File: config.mk
export PLATFORM = ihp-sg13g2
export DESIGN_NAME = mem_line_arbiter_flat
export DESIGN_NICKNAME = d
export VERILOG_FILES = /design/src/rtl/mem_line_arbiter_if.sv /design/src/rtl/mem_line_arbiter.sv /design/src/flat_wrapper.sv
export SDC_FILE = /design/constraint.sdc
export NUM_CORES = 1
export LEC_CHECK = 0
export BUFFER_PORTS_ARGS = -buffer_cell sg13g2_buf_4
export CAP_MARGIN = 20
export CORE_ASPECT_RATIO = 1.5
export CORE_UTILIZATION = 25
export DETAILED_ROUTE_END_ITERATION = 10
export PLACE_DENSITY_LB_ADDON = 0.1
export SYNTH_ARGS = -nofsm -noshare
export SYNTH_HDL_FRONTEND = slang
export SYNTH_SLANG_ARGS = --single-unit
File: constraint.sdc
create_clock -name clk_i -period 1.4 [get_ports clk_i]
set_input_delay 0.07 -clock clk_i [delete_from_list [all_inputs] [get_ports clk_i]]
set_output_delay 0.07 -clock clk_i [all_outputs]
set_load 0.03 [all_outputs]
File: src/rtl/mem_line_arbiter_if.sv
// Client-side and SDRAM-side signals of the line arbiter, bundled with master/slave views.
// The arbiter uses the slave modport; whoever drives clients and the SDRAM model uses master.
interface mem_line_arbiter_if #(
  parameter int channels       = 4,
  parameter int addr_width     = 24,
  parameter int line_width     = 128,
  parameter int bus_width      = 16,
  parameter int mem_addr_width = 27
);
  logic [channels-1:0]            req_valid_i;
  logic [channels-1:0]            req_we_i;
  logic [channels*addr_width-1:0] req_addr_i;
  logic [channels*line_width-1:0] req_wdata_i;
  logic [channels-1:0]            req_ready_o;
  logic [channels-1:0]            resp_valid_o;
  logic [line_width-1:0]          resp_rdata_o;
  logic                           busy_o;
  logic                           mem_enabled_i;
  logic                           mem_data_ready_i;
  logic [mem_addr_width-1:0]      mem_addr_o;
  logic                           mem_r_valid_o;
  logic                           mem_w_valid_o;
  logic [bus_width-1:0]           mem_write_o;
  logic                           mem_r_valid_i;
  logic [bus_width-1:0]           mem_read_i;

  modport slave (
    input  req_valid_i, req_we_i, req_addr_i, req_wdata_i,
    input  mem_enabled_i, mem_data_ready_i, mem_r_valid_i, mem_read_i,
    output req_ready_o, resp_valid_o, resp_rdata_o, busy_o,
    output mem_addr_o, mem_r_valid_o, mem_w_valid_o, mem_write_o
  );

  modport master (
    output req_valid_i, req_we_i, req_addr_i, req_wdata_i,
    output mem_enabled_i, mem_data_ready_i, mem_r_valid_i, mem_read_i,
    input  req_ready_o, resp_valid_o, resp_rdata_o, busy_o,
    input  mem_addr_o, mem_r_valid_o, mem_w_valid_o, mem_write_o
  );
endinterface

File: src/rtl/mem_line_arbiter.sv
// Round-robin arbiter moving whole cache lines to/from the SDRAM controller as bus-width blocks.
// Write completes B+1 cycles after accept; block issue stalls on mem_data_ready_i, no grant while busy.
module mem_line_arbiter #(
  parameter int channels       = 4,
  parameter int addr_width     = 24,
  parameter int line_width     = 128,
  parameter int bus_width      = 16,
  parameter int mem_addr_width = 27
) (
  input  logic                  clk_i,
  input  logic                  rst_ni,
  mem_line_arbiter_if.slave     bus
);

  localparam int B   = line_width / bus_width;
  localparam int LB  = $clog2(B);
  localparam int CW  = LB + 1;
  localparam int IW  = (LB > 0) ? LB : 1;
  localparam int CHW = (channels > 1) ? $clog2(channels) : 1;

  if (channels < 1) begin : g_chk_channels
    $error("mem_line_arbiter: channels must be at least 1");
  end
  if (line_width % bus_width != 0) begin : g_chk_div
    $error("mem_line_arbiter: line_width must be a multiple of bus_width");
  end
  if ((1 << LB) != B) begin : g_chk_pow2
    $error("mem_line_arbiter: blocks per line must be a power of two");
  end
  if (mem_addr_width != addr_width + LB) begin : g_chk_addr
    $error("mem_line_arbiter: mem_addr_width must equal addr_width + log2(blocks)");
  end

  typedef enum logic [1:0] {IDLE, WRITE, READ, DONE} state_t;

  state_t                  state, state_nxt;
  logic [CW-1:0]           issued, received;
  logic [CHW-1:0]          last_grant, cur_ch;
  logic [CHW-1:0]          grant_ch, cand;
  logic                    grant_vld;
  logic                    cur_we;
  logic [addr_width-1:0]   cur_addr;
  logic [line_width-1:0]   line_buf, resp_hold, resp_line;
  logic [IW-1:0]           iss_idx, rcv_idx;
  logic                    issue, store, xfer;

  // Rotating search starting just after the last winner; only offered in IDLE with memory up.
  always_comb begin
    grant_vld = 1'b0;
    grant_ch  = '0;
    cand      = '0;
    if (state == IDLE && bus.mem_enabled_i) begin
      for (int i = 0; i < channels; i++) begin
        cand = CHW'((int'(last_grant) + 1 + i) % channels);
        if (!grant_vld && bus.req_valid_i[cand]) begin
          grant_vld = 1'b1;
          grant_ch  = cand;
        end
      end
    end
  end

  assign iss_idx = IW'(issued);
  assign rcv_idx = IW'(received);
  assign xfer    = (state == WRITE) || (state == READ);
  assign issue   = xfer && bus.mem_data_ready_i && (issued < CW'(B));
  assign store   = (state == READ) && bus.mem_r_valid_i && (received < CW'(B));

  always_comb begin
    state_nxt = state;
    case (state)
      IDLE: begin
        if (grant_vld) begin
          state_nxt = bus.req_we_i[grant_ch] ? WRITE : READ;
        end
      end
      WRITE: begin
        if (issue && issued == CW'(B - 1)) begin
          state_nxt = DONE;
        end
      end
      READ: begin
        if (store && received == CW'(B - 1)) begin
          state_nxt = DONE;
        end
      end
      DONE:    state_nxt = IDLE;
      default: state_nxt = IDLE;
    endcase
  end

  // Writes report an all-zero line; the last reported line is held between completions.
  assign resp_line = cur_we ? '0 : line_buf;

  assign bus.req_ready_o   = grant_vld ? (channels'(1) << grant_ch) : '0;
  assign bus.resp_valid_o  = (state == DONE) ? (channels'(1) << cur_ch) : '0;
  assign bus.resp_rdata_o  = (state == DONE) ? resp_line : resp_hold;
  assign bus.busy_o        = (state != IDLE);
  assign bus.mem_w_valid_o = issue && (state == WRITE);
  assign bus.mem_r_valid_o = issue && (state == READ);
  assign bus.mem_write_o   = (state == WRITE) ? line_buf[iss_idx*bus_width +: bus_width] : '0;
  assign bus.mem_addr_o    = xfer ? ((mem_addr_width'(cur_addr) << LB) + mem_addr_width'(issued)) : '0;

  always_ff @(posedge clk_i) begin
    if (!rst_ni) begin
      state      <= IDLE;
      issued     <= '0;
      received   <= '0;
      last_grant <= CHW'(channels - 1);
      cur_ch     <= '0;
      cur_we     <= 1'b0;
      cur_addr   <= '0;
      line_buf   <= '0;
      resp_hold  <= '0;
    end else begin
      state <= state_nxt;
      if (grant_vld) begin
        cur_ch     <= grant_ch;
        last_grant <= grant_ch;
        cur_we     <= bus.req_we_i[grant_ch];
        cur_addr   <= bus.req_addr_i[grant_ch*addr_width +: addr_width];
        line_buf   <= bus.req_wdata_i[grant_ch*line_width +: line_width];
      end
      if (issue) begin
        issued <= issued + CW'(1);
      end
      // Returns arrive in issue order, so the receive count is the block index.
      if (store) begin
        line_buf[rcv_idx*bus_width +: bus_width] <= bus.mem_read_i;
        received <= received + CW'(1);
      end
      if (state == DONE) begin
        issued    <= '0;
        received  <= '0;
        resp_hold <= resp_line;
      end
    end
  end

endmodule

File: src/flat_wrapper.sv
// flat-port wrapper written by rule: the top's interface ports become plain ports
module mem_line_arbiter_flat 
#(
  parameter int channels       = 4,
  parameter int addr_width     = 24,
  parameter int line_width     = 128,
  parameter int bus_width      = 16,
  parameter int mem_addr_width = 27
)
  (clk_i, rst_ni, bus_req_valid_i, bus_req_we_i, bus_req_addr_i, bus_req_wdata_i, bus_mem_enabled_i, bus_mem_data_ready_i, bus_mem_r_valid_i, bus_mem_read_i, bus_req_ready_o, bus_resp_valid_o, bus_resp_rdata_o, bus_busy_o, bus_mem_addr_o, bus_mem_r_valid_o, bus_mem_w_valid_o, bus_mem_write_o);
  mem_line_arbiter_if #(.channels(channels), .addr_width(addr_width), .line_width(line_width), .bus_width(bus_width), .mem_addr_width(mem_addr_width)) bus_i ();
  input  logic clk_i;
  input  logic rst_ni;
  input wire logic [$bits(bus_i.req_valid_i)-1:0] bus_req_valid_i;
  input wire logic [$bits(bus_i.req_we_i)-1:0] bus_req_we_i;
  input wire logic [$bits(bus_i.req_addr_i)-1:0] bus_req_addr_i;
  input wire logic [$bits(bus_i.req_wdata_i)-1:0] bus_req_wdata_i;
  input wire logic [$bits(bus_i.mem_enabled_i)-1:0] bus_mem_enabled_i;
  input wire logic [$bits(bus_i.mem_data_ready_i)-1:0] bus_mem_data_ready_i;
  input wire logic [$bits(bus_i.mem_r_valid_i)-1:0] bus_mem_r_valid_i;
  input wire logic [$bits(bus_i.mem_read_i)-1:0] bus_mem_read_i;
  output wire logic [$bits(bus_i.req_ready_o)-1:0] bus_req_ready_o;
  output wire logic [$bits(bus_i.resp_valid_o)-1:0] bus_resp_valid_o;
  output wire logic [$bits(bus_i.resp_rdata_o)-1:0] bus_resp_rdata_o;
  output wire logic [$bits(bus_i.busy_o)-1:0] bus_busy_o;
  output wire logic [$bits(bus_i.mem_addr_o)-1:0] bus_mem_addr_o;
  output wire logic [$bits(bus_i.mem_r_valid_o)-1:0] bus_mem_r_valid_o;
  output wire logic [$bits(bus_i.mem_w_valid_o)-1:0] bus_mem_w_valid_o;
  output wire logic [$bits(bus_i.mem_write_o)-1:0] bus_mem_write_o;
  assign bus_i.req_valid_i = bus_req_valid_i;
  assign bus_i.req_we_i = bus_req_we_i;
  assign bus_i.req_addr_i = bus_req_addr_i;
  assign bus_i.req_wdata_i = bus_req_wdata_i;
  assign bus_i.mem_enabled_i = bus_mem_enabled_i;
  assign bus_i.mem_data_ready_i = bus_mem_data_ready_i;
  assign bus_i.mem_r_valid_i = bus_mem_r_valid_i;
  assign bus_i.mem_read_i = bus_mem_read_i;
  assign bus_req_ready_o = bus_i.req_ready_o;
  assign bus_resp_valid_o = bus_i.resp_valid_o;
  assign bus_resp_rdata_o = bus_i.resp_rdata_o;
  assign bus_busy_o = bus_i.busy_o;
  assign bus_mem_addr_o = bus_i.mem_addr_o;
  assign bus_mem_r_valid_o = bus_i.mem_r_valid_o;
  assign bus_mem_w_valid_o = bus_i.mem_w_valid_o;
  assign bus_mem_write_o = bus_i.mem_write_o;
  mem_line_arbiter #(.channels(channels), .addr_width(addr_width), .line_width(line_width), .bus_width(bus_width), .mem_addr_width(mem_addr_width)) u_core (.clk_i(clk_i), .rst_ni(rst_ni), .bus(bus_i));
endmodule
## After elaboration in Yosys (flattened, before gate mapping)

Cells that the tools add are included.

| operators by class | value |
|---|---|
| mux-type cells | 38 |
| eq/ne operators | 8 |
| multipliers | 1 |
| add/sub/neg operators | 8 |
| magnitude comparators | 7 |
| reduce and logical (&&, ||, !) cells | 20 |
| bitwise operators | 1 |
| shifts and indexed selects | 7 |

Operator list:

| operator | number |
|---|---|
| $mux W128 | 5 |
| $shiftx A512 B10 Y128 | 1 |
| $bwmux W128 | 1 |
| $shift A16 B34 Y128 const A | 1 |
| $shiftx A128 B8 Y16 | 1 |
| $shiftx A16 B34 Y128 | 1 |
| $shiftx A96 B8 Y24 | 1 |
| $neg A7 Y34 | 1 |
| $add A27 B4 Y27 | 1 |
| $mux W27 | 1 |
| $mux W2 | 9 |
| $mux W16 | 1 |
| $lt A2 B3 Y1 const B | 5 |
| $mux W1 | 13 |
| $logic_and A1 B1 Y1 | 12 |
| $bmux W1 S2 | 5 |
| $add A4 B1 Y4 const B | 2 |
| $eq A4 B3 Y1 const B | 2 |
| $lt A4 B4 Y1 const B | 2 |
| $mux W4 | 2 |
| $pmux W2 S4 | 1 |
| $shl A1 B2 Y4 const A | 2 |
| $add A2 B1 Y2 const B | 2 |
| $add A2 B2 Y2 const B | 2 |
| other kinds (12) | 16 |

| word-level totals | value |
|---|---|
| word-level logic and storage cells | 99 |
| flip-flop bits (word level) | 295 |
| output and inout port bits | 182 |

## Depth between registers and ports, before layout

Gate-level depths: netlist (run 1).

| depth | value |
|---|---|
| depth after elaboration | 22 |
| gate-level depth with buffers | 11 |
| gate-level depth less buffers | 6 |

## Worst setup path after synthesis (run 1)

No wires, ideal clock.

| timing | value |
|---|---|
| path kind | register to output |
| start | register u_core.cur_addr[1] |
| end | output bus_mem_addr_o[25] |
| cell stages (with the launch flop) | 10 |
| slack | -14 ps |
| arrival | 1344 ps |
| buffers on the path | 3 |
| cell sequence | dfrbpq_1 -> buf_8 -> and4_1 -> buf_8 -> nand4_1 -> buf_4 -> nor4_2 -> nand3_1 -> xor2_1 -> nor2_1 |

| on the way | value |
|---|---|
| longest elaborated chain between the ends | 2 |

Ends and longest elaborated chain:

| item | RTL line | RTL |
|---|---|---|
| start, declared | mem_line_arbiter.sv:42 | `logic [addr_width-1:0] cur_addr;` |
| start signal, assigned | mem_line_arbiter.sv:121 | `cur_addr <= bus.req_addr_i[grant_ch*addr_width +: addr_width];` |
| $add A27 B4 Y27 | mem_line_arbiter.sv:102 | `assign bus.mem_addr_o = xfer ? ((mem_addr_width'(cur_addr) << LB) + mem_addr_width'(issued)) : '0;` |
| $mux W27 | mem_line_arbiter.sv:102 |  |
| end, declared | flat_wrapper.sv:26 | `output wire logic [$bits(bus_i.mem_addr_o)-1:0] bus_mem_addr_o;` |

No other way between the ends.

## Final worst setup path (run 1)

| timing | value |
|---|---|
| start | register u_core.last_grant[0] |
| end | register u_core.line_buf[3] |

| on the way | value |
|---|---|
| longest elaborated chain between the ends | 22 |

Ends and longest elaborated chain:

| item | RTL line | RTL |
|---|---|---|
| start, declared | mem_line_arbiter.sv:38 | `logic [CHW-1:0] last_grant, cur_ch;` |
| start signal, assigned | mem_line_arbiter.sv:109 | `last_grant <= CHW'(channels - 1);` |
| start signal, assigned | mem_line_arbiter.sv:119 | `last_grant <= grant_ch;` |
| $add A2 B1 Y2 * | mem_line_arbiter.sv:54 | `cand = CHW'((int'(last_grant) + 1 + i) % channels);` |
| $bmux W1 S2 | mem_line_arbiter.sv:55 | `if (!grant_vld && bus.req_valid_i[cand]) begin` |
| $mux W1 (implied by the code) | mem_line_arbiter.sv:55 |  |
| $mux W1 | mem_line_arbiter.sv:55 |  |
| $mux W1 | mem_line_arbiter.sv:52 | `if (state == IDLE && bus.mem_enabled_i) begin` |
| $logic_not A1 Y1 | mem_line_arbiter.sv:55 |  |
| $logic_and A1 B1 Y1 | mem_line_arbiter.sv:55 |  |
| $mux W1 | mem_line_arbiter.sv:55 |  |
| [... 6 more ...] | -- |  |
| $logic_and A1 B1 Y1 | mem_line_arbiter.sv:55 |  |
| $mux W2 | mem_line_arbiter.sv:55 |  |
| $mux W2 | mem_line_arbiter.sv:52 |  |
| $shiftx A512 B10 Y128 | mem_line_arbiter.sv:122 | `line_buf <= bus.req_wdata_i[grant_ch*line_width +: line_width];` |
| $mux W128 * | mem_line_arbiter.sv:117 | `if (grant_vld) begin` |
| $mux W128 * | mem_line_arbiter.sv:105 | `if (!rst_ni) begin` |
| $bwmux W128 | mem_line_arbiter.sv:129 | `line_buf[rcv_idx*bus_width +: bus_width] <= bus.mem_read_i;` |
| $mux W128 * | mem_line_arbiter.sv:128 | `if (store) begin` |
| end signal, assigned | mem_line_arbiter.sv:122 |  |
| end signal, assigned by index | mem_line_arbiter.sv:129 |  |
| end, declared | mem_line_arbiter.sv:43 | `logic [line_width-1:0] line_buf, resp_hold, resp_line;` |

Every way passes the cells marked *; elsewhere a longest branch is shown, timed or not. The select of a mux whose other input is x is not followed.
A chain may end at the register's enable or synchronous reset.

==> results.md, run 1 <==
* Yosys top cell area share at 40.08%
* Violated checks: negative setup slack
* Sequential share of the synthesized area at 40.08%
* DP HPWL at 135500 µm
* Worst Setup SP: u_core.last_grant[0]$_SDFFE_PN1P_
* Largest net degree at the start of global routing at 9
* Area grow syn2layout at 82.09%
* Initial Utilization at 25.25%
* Final hold vios at 0
* Max-slew violation count at 0
* DIE HEIGHT at 500.1 µm
* Combinational Power Share at 30.4%
* TritonRoute pass-1 iters at 5
* Worst-path fanout max at 8
* Hold WC Path Type: in -> reg
* I/O Buffers at 818
* GRT Residual Overflow at 0
* Flop pwr share at 43.2%
* Final WL at 165100 µm
* H-tree depth at 3
* Worst EP required at 1.57 ns
* Reg2reg start: u_core.last_grant[0]$_SDFFE_PN1P_
* Vias at 23.61k
* Top cells by area, synth: dfrbpq_1 (40%), o21ai_1 (9.5%), mux2_1 (7.6%)
* Wire length per cell at 40.77 µm
* Initial antenna violation count at 0
* CTS buffer count at 46
* Clk_skew at 0.007704 ns
* Synth Instances at 2260
* Final antenna-violating net count at 0
* Tapcells at 0
* Final setup vio count at 242
* Vias in the first global route at 24.05k
* CP endpoint kind: flop
* Min Tclk post-route at 1.687 ns
* First-pass GRT wire length at 221300 µm
* Worst Max-Slew Pin Slew at 0.3536 ns
* DRC Markers at 0
* Synth Register Bits at 295
* Outcome: finished, violations left
* Fraction of layout cells with a size suffix above 1 at 35.69%
* Pins over their fanout limit at 0
* Metal3 WL post-DR at 70420 µm
* DIE AREA at 172600 µm²
* Die X-Extent at 345.1 µm
* Max VDD drop at 0.01071 V
* RSZ-0062 raised after global routing: true
* Number of vias per cell at 5.832
* Placed Instance Area at 52570 µm²
* YS warnings at 1
* CTS clk-pin slew, worst paths at 0.03 ns
* Post-Synthesis Cell Area at 36050 µm²
* HP Start: bus_req_wdata_i[229]
* Pint at 22.92 mW
* # rows at 122
* Top delay family on crit path: compound AO/OA/AOI/OAI gates
* Critical path, cell by cell: nand2b_2, o21ai_1, a221oi_1, buf_8, buf_16, mux2_1, a221oi_1, buf_2, o21ai_1
* Critical path arrival at 1.85 ns
* Total core area at 142800 µm²
* Final #Nets at 4684
* Syn Area/Cell at 15.95 µm²
* Fmax at 592.9 MHz
* Clock sinks at 295
* Final RePlAce weighted congestion at 0.6253
* Min Hold Slack at 0.05946 ns
* Routed wl Metal4 at 6473 µm
* Dominant cell type by area after synthesis: dfrbpq_1
* TritonCTS clock tree: done
* Worst path buffer plus inverter count at 3
* Max transition margin at 85.90%
* R2r setup slk at -0.29 ns
* Worst setup SP type: flop
* Lkg Pwr at 5486 nW
* Switching power at 7.251 mW
* Setup_tns at -32.43 ns
* Post-route cell area at 65650 µm²
* Metal2 Wirelength at 88130 µm
* Power density over cell area at 459.7 nW/µm²
* Clk pwr share at 26.4%
* Top sig layer: Metal5
* Antenna diode instance count at 0
* Maximum clock path buffer count at 3
* Total track usage at 11.93%
* Period utilisation layout at 120.5%
* Worst skew pair latency at 0.29 ns
* Initial drt markers at 1809
* IO Count at 819
* Slowest stage delay, CP at 0.29 ns
* Setup Crit Path Kind: reg -> reg
* Synth unique cells at 34
* Worst slack at placement at -0.3519 ns
* Switching fraction of total power at 24.03%
* Max-Cap Viols at 0
* Setup ws final at -0.2865 ns
* Clk root buf: buf_16
* Slowest-stage cell, CP: a221oi_1
-- layer usage --
metal,global-route usage (%),up-vias
Metal5,0,-
Metal4,0.5494,10
Metal2,29.94,11251
Metal1,-,11700
Metal3,18.22,653
-- area by class of cell --
type	count	area, µm²
Timing Repair Buffer	1726	27500
Sequential cell	295	14460
Inverter	10	67.13
Tie cell	295	2141
Clock buffer	49	2223
Multi-Input combinational cell	1673	19250
Fill cell	8464	77120
Clock inverter	1	5.443
-- path summary, 6_finish.rpt --
check,to,cells after the start
min,u_core.line_buf[101]$_SDFF_PN0_,3
max,u_core.line_buf[3]$_SDFF_PN0_,9
min reg2reg,u_core.received[3]$_SDFFE_PP0P_,2
max reg2reg,u_core.line_buf[3]$_SDFF_PN0_,9
-- timing repair --
| action | CTS | global route |
|---|---|---|
| resized for setup | 372 | 422 |
| endpoints found under the setup margin | 336 | 355 |
| hold buffers | 95 | 15 |
| setup buffers | 245 | 197 |
| hold endpoints to repair | 73 | 13 |
| pin swaps | 182 | 327 |
-- power groups by stage --
stage,logic (mW),registers (mW),clock network [mW]
final,9.18,13.0,7.96
after global routing,9.75,13.1,8.38
after CTS,8.01,13.0,8.02
after detailed placement,6.79,13.1,0
after global placement,6.74,13.1,0
after floorplan,3.73,12.6,0
-- worst reg2reg max path, delay by kind of cell, from the launching register on --
family	cells	stage delay, ns
compound gates	4	0.62
buf+inv	3	0.49
flops	1	0.19
mux	1	0.16
simple gates	1	0.10
-- synthesized netlist by cell type --
library cell,n
o21ai_1,376
dfrbpq_1,295
nand2_1,235
a221oi_1,181
buf_1,152
mux2_1,152
nand2b_1,150
and2_1,145
nand3_1,107
a21o_1,104
buf_2,65
a21oi_1,54
nor2_1,44
buf_4,34
mux4_1,33
buf_8,29
xor2_1,17
nor2b_1,15
nor3_1,13
inv_1,10
and3_1,9
xnor2_1,9
nand4_1,7
nor4_1,6
nor2_2,4
or2_1,4
and4_1,3
a21oi_2,1
a22oi_1,1
buf_16,1
nand2b_2,1
nor3_2,1
nor4_2,1
tiehi,1
-- cells in the final DEF (no fill, tap or decap), types with 17 or more instances in the layout --
cell           instances
a21o_1               103
a21oi_1               20
a21oi_2               35
a221oi_1             181
and2_1               141
buf_1                383
buf_16               182
buf_2                117
buf_4                811
buf_8                172
dfrbpq_1             289
dlygate4sd3_1        110
mux2_1               151
mux4_1                33
nand2_1              157
nand2_2               78
nand2b_1             146
nand3_1              107
nor2_1                30
nor2_2                18
o21ai_1              376
tiehi                295
xor2_1                17
-- per-stage QoR --
step | total power, mW | std cells | utilization [%]
after floorplan | 16.37 | 2554 | -
after global placement | 19.86 | 3586 | 36.80
after detailed placement | 19.92 | 3590 | 36.82
after CTS | 29.08 | 3978 | 43.28
after global routing | 31.24 | 4049 | 45.98
final | 30.18 | 4049 | 45.98
-- sequential cells by signal, indices dropped and copies added (netlist names) --
signal and count:
u_core.cur_ch 2, u_core.received 4, u_core.line_buf 128, u_core.state 2, u_core.resp_hold 128, u_core.cur_addr 24
u_core.issued 4, u_core.last_grant 2, u_core.cur_we 1
-- kinds of logic (layout without fill, tap and decap cells) --
logic type	count (synthesis)	in the layout	synth area share [%]
AND/OR/NAND/NOR	745	745	17.63
AO/OA/AOI/OAI	717	717	21.84
flip-flops	295	295	40.08
buffers and inverters	291	1786	8.238
multiplexers	185	185	11.14
XOR/XNOR	26	26	1.047
other	1	295	0.02013
(Power assumes the default switching activity.)
==> inputs of run 2 (changes only) <==
--- a/config.mk
+++ b/config.mk
@@ -5,11 +5,13 @@
 export SDC_FILE = /design/constraint.sdc
 export NUM_CORES = 1
 export LEC_CHECK = 0
-export BUFFER_PORTS_ARGS = -buffer_cell sg13g2_buf_4
 export CAP_MARGIN = 20
+export CELL_PAD_IN_SITES_DETAIL_PLACEMENT = 1
+export CELL_PAD_IN_SITES_GLOBAL_PLACEMENT = 1
 export CORE_ASPECT_RATIO = 1.5
 export CORE_UTILIZATION = 25
 export DETAILED_ROUTE_END_ITERATION = 10
+export DONT_BUFFER_PORTS = 1
 export PLACE_DENSITY_LB_ADDON = 0.1
 export SYNTH_ARGS = -nofsm -noshare
 export SYNTH_HDL_FRONTEND = slang
==> run 2 against run 1 <==
The flow finishes with violations (negative hold slack, negative setup slack). Register-to-register slack lost 0.26 ns. Global-route usage up 0.30 points. Via count shrank 4.1%. Clock skew grew 0.0022 ns. Clock-buffer cell count is the same. Design area shrank 12%. Largest power group unchanged.
==> results.md, run 2 (synthesis gave the netlist of run 1 again) <==
* Final RePlAce weighted congestion at 0.6349
* Clk root buf: buf_16
* Lkg Pwr at 5559 nW
* DRC Markers at 0
* Tapcells at 0
* Vias at 22.65k
* H-tree depth at 3
* Metal3 WL post-DR at 73690 µm
* Worst setup endpoint: u_core.line_buf[92]$_SDFF_PN0_
* # rows at 122
* Routed wl Metal4 at 8519 µm
* Maximum clock path buffer count at 3
* Worst R2R Path Depth at 18
* Worst-path fanout max at 4
* Worst Setup SP: u_core.last_grant[0]$_SDFFE_PN1P_
* Metal2 Wirelength at 87630 µm
* Setup Crit Path Kind: reg -> reg
* Final #Nets at 4234
* Violated checks: negative hold slack, negative setup slack
* TritonRoute pass-1 iters at 5
* R2r setup slk at -0.55 ns
* Power density over cell area at 505.5 nW/µm²
* Total track usage at 12.23%
* Max-slew violation count at 0
* TritonCTS clock tree: done
* DP HPWL at 124900 µm
* Outcome: finished, violations left
* Hold WC Path Type: in -> reg
* Largest net degree at the start of global routing at 210
* RSZ-0062 raised after global routing: true
* Initial antenna violation count at 1
* Max VDD drop at 0.04106 V
* Min Tclk post-route at 1.945 ns
* Fmax at 514.0 MHz
* Pins over their fanout limit at 0
* DIE AREA at 172600 µm²
* Setup ws final at -0.5454 ns
* DIE HEIGHT at 500.1 µm
* Commonest non-fill, non-tap cell in the layout: dlygate4sd3_1
* CP endpoint kind: flop
* Reg2reg start: u_core.last_grant[0]$_SDFFE_PN1P_
* Antenna diode instance count at 0
* Total core area at 142800 µm²
* Die X-Extent at 345.1 µm
* Critical path arrival at 2.11 ns
* Wire length per cell at 47.22 µm
* Area grow syn2layout at 60.07%
* Min Hold Slack at -0.06740 ns
* Max transition margin at 72.40%
* Fin util at 40.42%
* Final setup vio count at 321
* Worst skew pair latency at 0.30 ns
* GRT Residual Overflow at 0
* Final hold vios at 143
* Worst slack at placement at -0.8718 ns
* Initial Utilization at 25.25%
* Setup_tns at -74.87 ns
* I/O Buffers at 0
* Clock sinks at 295
* Clk_skew at 0.009860 ns
* Initial drt markers at 1691
* IO Count at 819
* First-pass GRT wire length at 226300 µm
* CTS buffer count at 46
* Final WL at 169900 µm
* Max-Cap Viols at 0
* Worst EP required at 1.57 ns
* Final antenna-violating net count at 0
* Worst Max-Slew Pin Slew at 0.6920 ns
* Most frequent cells in the layout: dlygate4sd3_1 (404), o21ai_1 (376), buf_1 (367)
* CTS clk-pin slew, worst paths at 0.03 ns
* Vias in the first global route at 23.27k
* Largest regs: u_core.line_buf x128, u_core.resp_hold x128, u_core.cur_addr x24
* Fraction of layout cells with a size suffix above 1 at 18.06%
* Period utilisation layout at 139.0%
* Number of vias per cell at 6.294
* Worst reg2reg path endpoint: u_core.line_buf[92]$_SDFF_PN0_
* Worst setup SP type: flop
==> run 2: cell types whose count changed in the layout (fill, tap and decap cells not counted), moves of 9 or more <==
cell	delta
buf_1	-16
nor2_2	+9
buf_4	-730
nor2_1	-9
buf_16	-44
buf_2	+53
nand2_1	+40
a21oi_1	+32
dlygate4sd3_1	+294
a21oi_2	-32
nand2_2	-40
==> run 2: final cells by class <==
| type | count | area (µm²) |
|---|---|---|
| fill | 9711 | 85060 |
| timing repair buffer | 1276 | 19910 |
| multi-input combinational | 1673 | 18920 |
| sequential | 295 | 14460 |
| clock buffer | 49 | 2223 |
| tie | 295 | 2141 |
| inverter | 10 | 56.25 |
| clock inverter | 1 | 5.443 |
==> run 2: per-layer routing <==
layer / GRT usage, % / vias to the layer above / share of wire (%)
Metal5: 0 / - / 0.054
Metal4: 1.156 / 10 / 5.0
Metal3: 18.92 / 827 / 43
Metal2: 29.80 / 11024 / 52
Metal1: - / 10791 / -
==> run 2: worst min path at each step <==
stage | start | end | slack (ns) | cells after the start
2_1_floorplan | bus_mem_enabled_i | u_core.last_grant[0]$_SDFFE_PN1P_ | 0.22 | 2
3_3_place_gp | bus_mem_read_i[10] | u_core.line_buf[42]$_SDFF_PN0_ | 0.19 | 2
3_5_place_dp | bus_mem_read_i[13] | u_core.line_buf[61]$_SDFF_PN0_ | 0.19 | 2
4_1_cts | bus_req_wdata_i[502] | u_core.line_buf[118]$_SDFF_PN0_ | 0.0004 | 3
5_1_grt | bus_req_wdata_i[326] | u_core.line_buf[70]$_SDFF_PN0_ | -0.004 | 3
6_report | rst_ni | u_core.resp_hold[53]$_SDFF_PN0_ | -0.07 | 1
==> run 2: report_power, final <==
part	internal, mW	switching, mW	total (mW)
Sequential	12.3	0.694	13.0
Clock	5.10	2.96	8.06
Combinational	4.51	3.58	8.08
==> run 2: worst max-delay path, cell delays in order, from the launching register on <==
cell      delay [ns]
dfrbpq_2        0.19
nand2b_2        0.09
o21ai_1         0.06
a221oi_1        0.15
buf_2           0.14
buf_8           0.09
buf_16          0.07
buf_16          0.06
buf_16          0.06
buf_16          0.06
buf_16          0.06
buf_16          0.06
buf_16          0.06
buf_16          0.07
buf_2           0.09
buf_16          0.08
mux2_1          0.15
a221oi_1        0.17
o21ai_1         0.10
==> run 2: repair_timing <==
| item | in CTS | in global routing |
|---|---|---|
| setup buffers | 219 | 99 |
| pin swaps | 249 | 157 |
| setup endpoints to repair | 338 | 362 |
| cloned | 0 | 0 |
| resized for setup | 385 | 188 |
| hold endpoints to repair | 170 | 3 |
| hold buffers | 400 | 4 |
==> run 2: stage by stage <==
| stage | total power, mW | std cells | instance area [µm²] |
|---|---|---|---|
| after floorplan | 16.37 | 2554 | 38190 |
| after global placement | 18.91 | 2898 | 42860 |
| after detailed placement | 18.99 | 2899 | 42860 |
| after CTS | 28.86 | 3561 | 56230 |
| after global routing | 30.21 | 3599 | 57710 |
| final | 29.17 | 3599 | 57710 |
==> inputs of run 3 (changes only) <==
--- a/config.mk
+++ b/config.mk
@@ -5,13 +5,15 @@
 export SDC_FILE = /design/constraint.sdc
 export NUM_CORES = 1
 export LEC_CHECK = 0
+export ABC_AREA = 1
+export BUFFER_PORTS_ARGS = -buffer_cell sg13g2_buf_4
 export CAP_MARGIN = 20
 export CELL_PAD_IN_SITES_DETAIL_PLACEMENT = 1
 export CELL_PAD_IN_SITES_GLOBAL_PLACEMENT = 1
 export CORE_ASPECT_RATIO = 1.5
 export CORE_UTILIZATION = 25
 export DETAILED_ROUTE_END_ITERATION = 10
-export DONT_BUFFER_PORTS = 1
+export MAX_ROUTING_LAYER = Metal4
 export PLACE_DENSITY_LB_ADDON = 0.1
 export SYNTH_ARGS = -nofsm -noshare
 export SYNTH_HDL_FRONTEND = slang
==> run 3 against run 2 <==
The run ends with negative setup slack unresolved. First-iteration DRC count down 15%. Critical path depth shrank 3. Wire length increased by 6.2%. Critical path type is now reg -> out. Critical endpoint is now bus_mem_addr_o[23].
==> results.md, run 3 <==
* Outcome: finished, violations left
* Violated checks: negative setup slack
* CP endpoint kind: primary output
* Worst Setup SP: u_core.cur_addr[0]$_SDFFE_PN0P_
* Initial antenna violation count at 2
* Number of vias per cell at 5.673
* Worst path most repeated cell: nor3_2
* Worst Max-Slew Pin Slew at 0.3683 ns
* Clk pwr share at 16.1%
* Setup_tns at -87.49 ns
* Main synth FF type: dfrbpq_1
* Synth top cells by count: nand2_1 (839), a21oi_1 (525), dfrbpq_1 (295)
* Commonest non-fill, non-tap cell in the layout: buf_4
* Top cells by area, synth: dfrbpq_1 (41%), nand2_1 (17%), a21oi_1 (13%)
* Maximum clock path buffer count at 3
* Most common cell in the netlist: nand2_1
* TritonCTS clock tree: done
* Final antenna-violating net count at 0
* Worst setup SP type: flop
* Fin cells at 4596
* RSZ-0062 raised after global routing: true
* Power density over cell area at 709.2 nW/µm²
* GRT Residual Overflow at 0
* Post-route cell area at 70200 µm²
* CTS clk-pin slew, worst paths at 0.03 ns
* Max VDD drop at 0.04243 V
* Initial drt markers at 1439
* Syn Area/Cell at 12.71 µm²
* Min Tclk post-route at 2.013 ns
* Area grow syn2layout at 98.67%
* Inst Count DP at 4196
* Synth Instances at 2780
* Lkg Pwr at 4748 nW
* Worst slack at placement at -0.7245 ns
* Tapcells at 0
* Pins over their fanout limit at 0
* Critical path arrival at 1.94 ns
* Clk root buf: buf_16
* Max transition margin at 85.31%
* Die X-Extent at 342.0 µm
* Fmax at 496.8 MHz
* Initial Utilization at 25.23%
* YS warnings at 1
* TritonRoute pass-1 iters at 4
* DRC Markers at 0
* Clk_skew at 0.009297 ns
* Fill count at 9517
* DP HPWL at 145300 µm
* Combinational Power Share at 53.5%
* Yosys top cell area share at 40.90%
* Max-slew violation count at 0
* Setup ws final at -0.6129 ns
* Vias in the first global route at 27.44k
* H-tree depth at 3
* DIE AREA at 169400 µm²
* Largest net degree at the start of global routing at 9
* I/O Buffers at 818
* # rows at 121
* Period utilisation layout at 143.8%
* Synth unique cells at 29
* Critical path, cell by cell: nand2_2, nor3_2, nand4_1, nor3_2, nand4_1, buf_2, nor3_2, nand3_1, buf_4, nor2_2, nand2_2, inv_2, nor2_2, nor3_2, buf_4
* Pint at 33.80 mW
* Worst-path fanout max at 4
* Hold WC Path Type: in -> reg
* IO Count at 819
* Worst skew pair latency at 0.29 ns
* Sequential share of the synthesized area at 40.90%
* HP Start: bus_req_addr_i[62]
* First-pass GRT wire length at 244400 µm
* Slowest-stage cell, CP: dfrbpq_2
* Placed Instance Area at 54100 µm²
* Setup Crit Path Kind: reg -> out
* Post-Synthesis Cell Area at 35340 µm²
* Switching fraction of total power at 32.11%
* Fraction of layout cells with a size suffix above 1 at 44.08%
* Worst EP required at 1.33 ns
* Final setup vio count at 335
* Vias at 26.08k
* Final RePlAce weighted congestion at 0.8037
* CTS buffer count at 46
* Wire length per cell at 39.25 µm
* Antenna diode instance count at 0
* Dominant cell type by area after synthesis: dfrbpq_1
* DIE HEIGHT at 495.5 µm
* Final WL at 180400 µm
* Final hold vios at 0
* Flop pwr share at 30.4%
* Switching power at 15.99 mW
* Clock sinks at 295
* Total track usage at 18.38%
* Reg2reg start: u_core.last_grant[0]$_SDFFE_PN1P_
* Total core area at 140100 µm²
* Synth Register Bits at 295
* Most frequent cells in the layout: buf_4 (691), buf_1 (433), nand2_2 (426)
* Final #Nets at 5231
* Largest regs: u_core.line_buf x128, u_core.resp_hold x128, u_core.cur_addr x24
* Slowest stage delay, CP at 0.19 ns
* Max-Cap Viols at 0
## run 3: metrics by stage
step	hold WS, ns	util (%)	total power [mW]
final	0.04918	50.12	49.79
after global routing	0.001855	50.12	52.02
after CTS	0.008195	46.67	46.28
after detailed placement	0.2862	38.62	32.03
after global placement	0.2824	38.60	31.95
after floorplan	0.2139	-	24.23
## run 3: timing repair
item                                    in CTS  in global routing
setup buffers                              335                223
hold endpoints to repair                     9                  0
hold buffers                                16                  0
gates resized for setup                    778                667
pin swaps                                  235                275
endpoints found under the setup margin     337                366
## run 3: layer usage
| layer | GRT usage, % | wire length [µm] |
|---|---|---|
| Metal2 | 33.15 | 96590 |
| Metal3 | 20.93 | 78910 |
| Metal4 | 0.4251 | 4890 |
| Metal5 | - | 0 |
## run 3: power groups by stage
stage / clock network (mW) / registers, mW / logic (mW)
2_1_floorplan: 0 / 14.4 / 9.84
3_3_place_gp: 0 / 15.2 / 16.7
3_5_place_dp: 0 / 15.2 / 16.8
4_1_cts: 8.05 / 15.1 / 23.1
5_1_grt: 8.40 / 15.3 / 28.3
6_report: 8.02 / 15.2 / 26.6
## run 3: cell families (layout without fill, tap and decap cells)
kind of cell | Yosys count | in the layout | share of synthesized area [%]
DFF | 295 | 295 | 40.90
buffers and inverters | 378 | 1900 | 7.985
other | 1 | 295 | 0.02054
xor gates and xnor gates | 2 | 2 | 0.08216
AOI/OAI and AO/OA | 751 | 751 | 19.90
and+or+nand+nor | 1353 | 1353 | 31.11
## run 3: cell type report
cell class              count  area (µm²)  share of cell area (%)
multi-input cells        2106       20840                   29.69
inverters                 120       731.2                   1.042
flip-flops and latches    295       14460                   20.60
repair buffers           1730       29800                   42.44
clock buffers              49        2223                   3.166
clock inverters             1       5.443                0.007753
tie cells                 295        2141                   3.050
## run 3: path summary, 6_finish.rpt
| kind | slack, ns | endpoint | depth (start not counted) |
|---|---|---|---|
| worst max register to register | -0.52 | u_core.line_buf[21]$_SDFF_PN0_ | 17 |
| worst min-delay path | 0.05 | u_core.cur_addr[14]$_SDFFE_PN0P_ | 3 |
| worst max-delay path | -0.61 | bus_mem_addr_o[23] | 15 |
| worst min register to register | 0.30 | u_core.received[2]$_SDFFE_PP0P_ | 2 |
## run 3: critical path, delay by kind of cell (launching register included)
family / cells / cell delay [ns]
and+or+nand+nor: 11 / 1.07
DFF: 1 / 0.19
buffers and inverters: 4 / 0.39
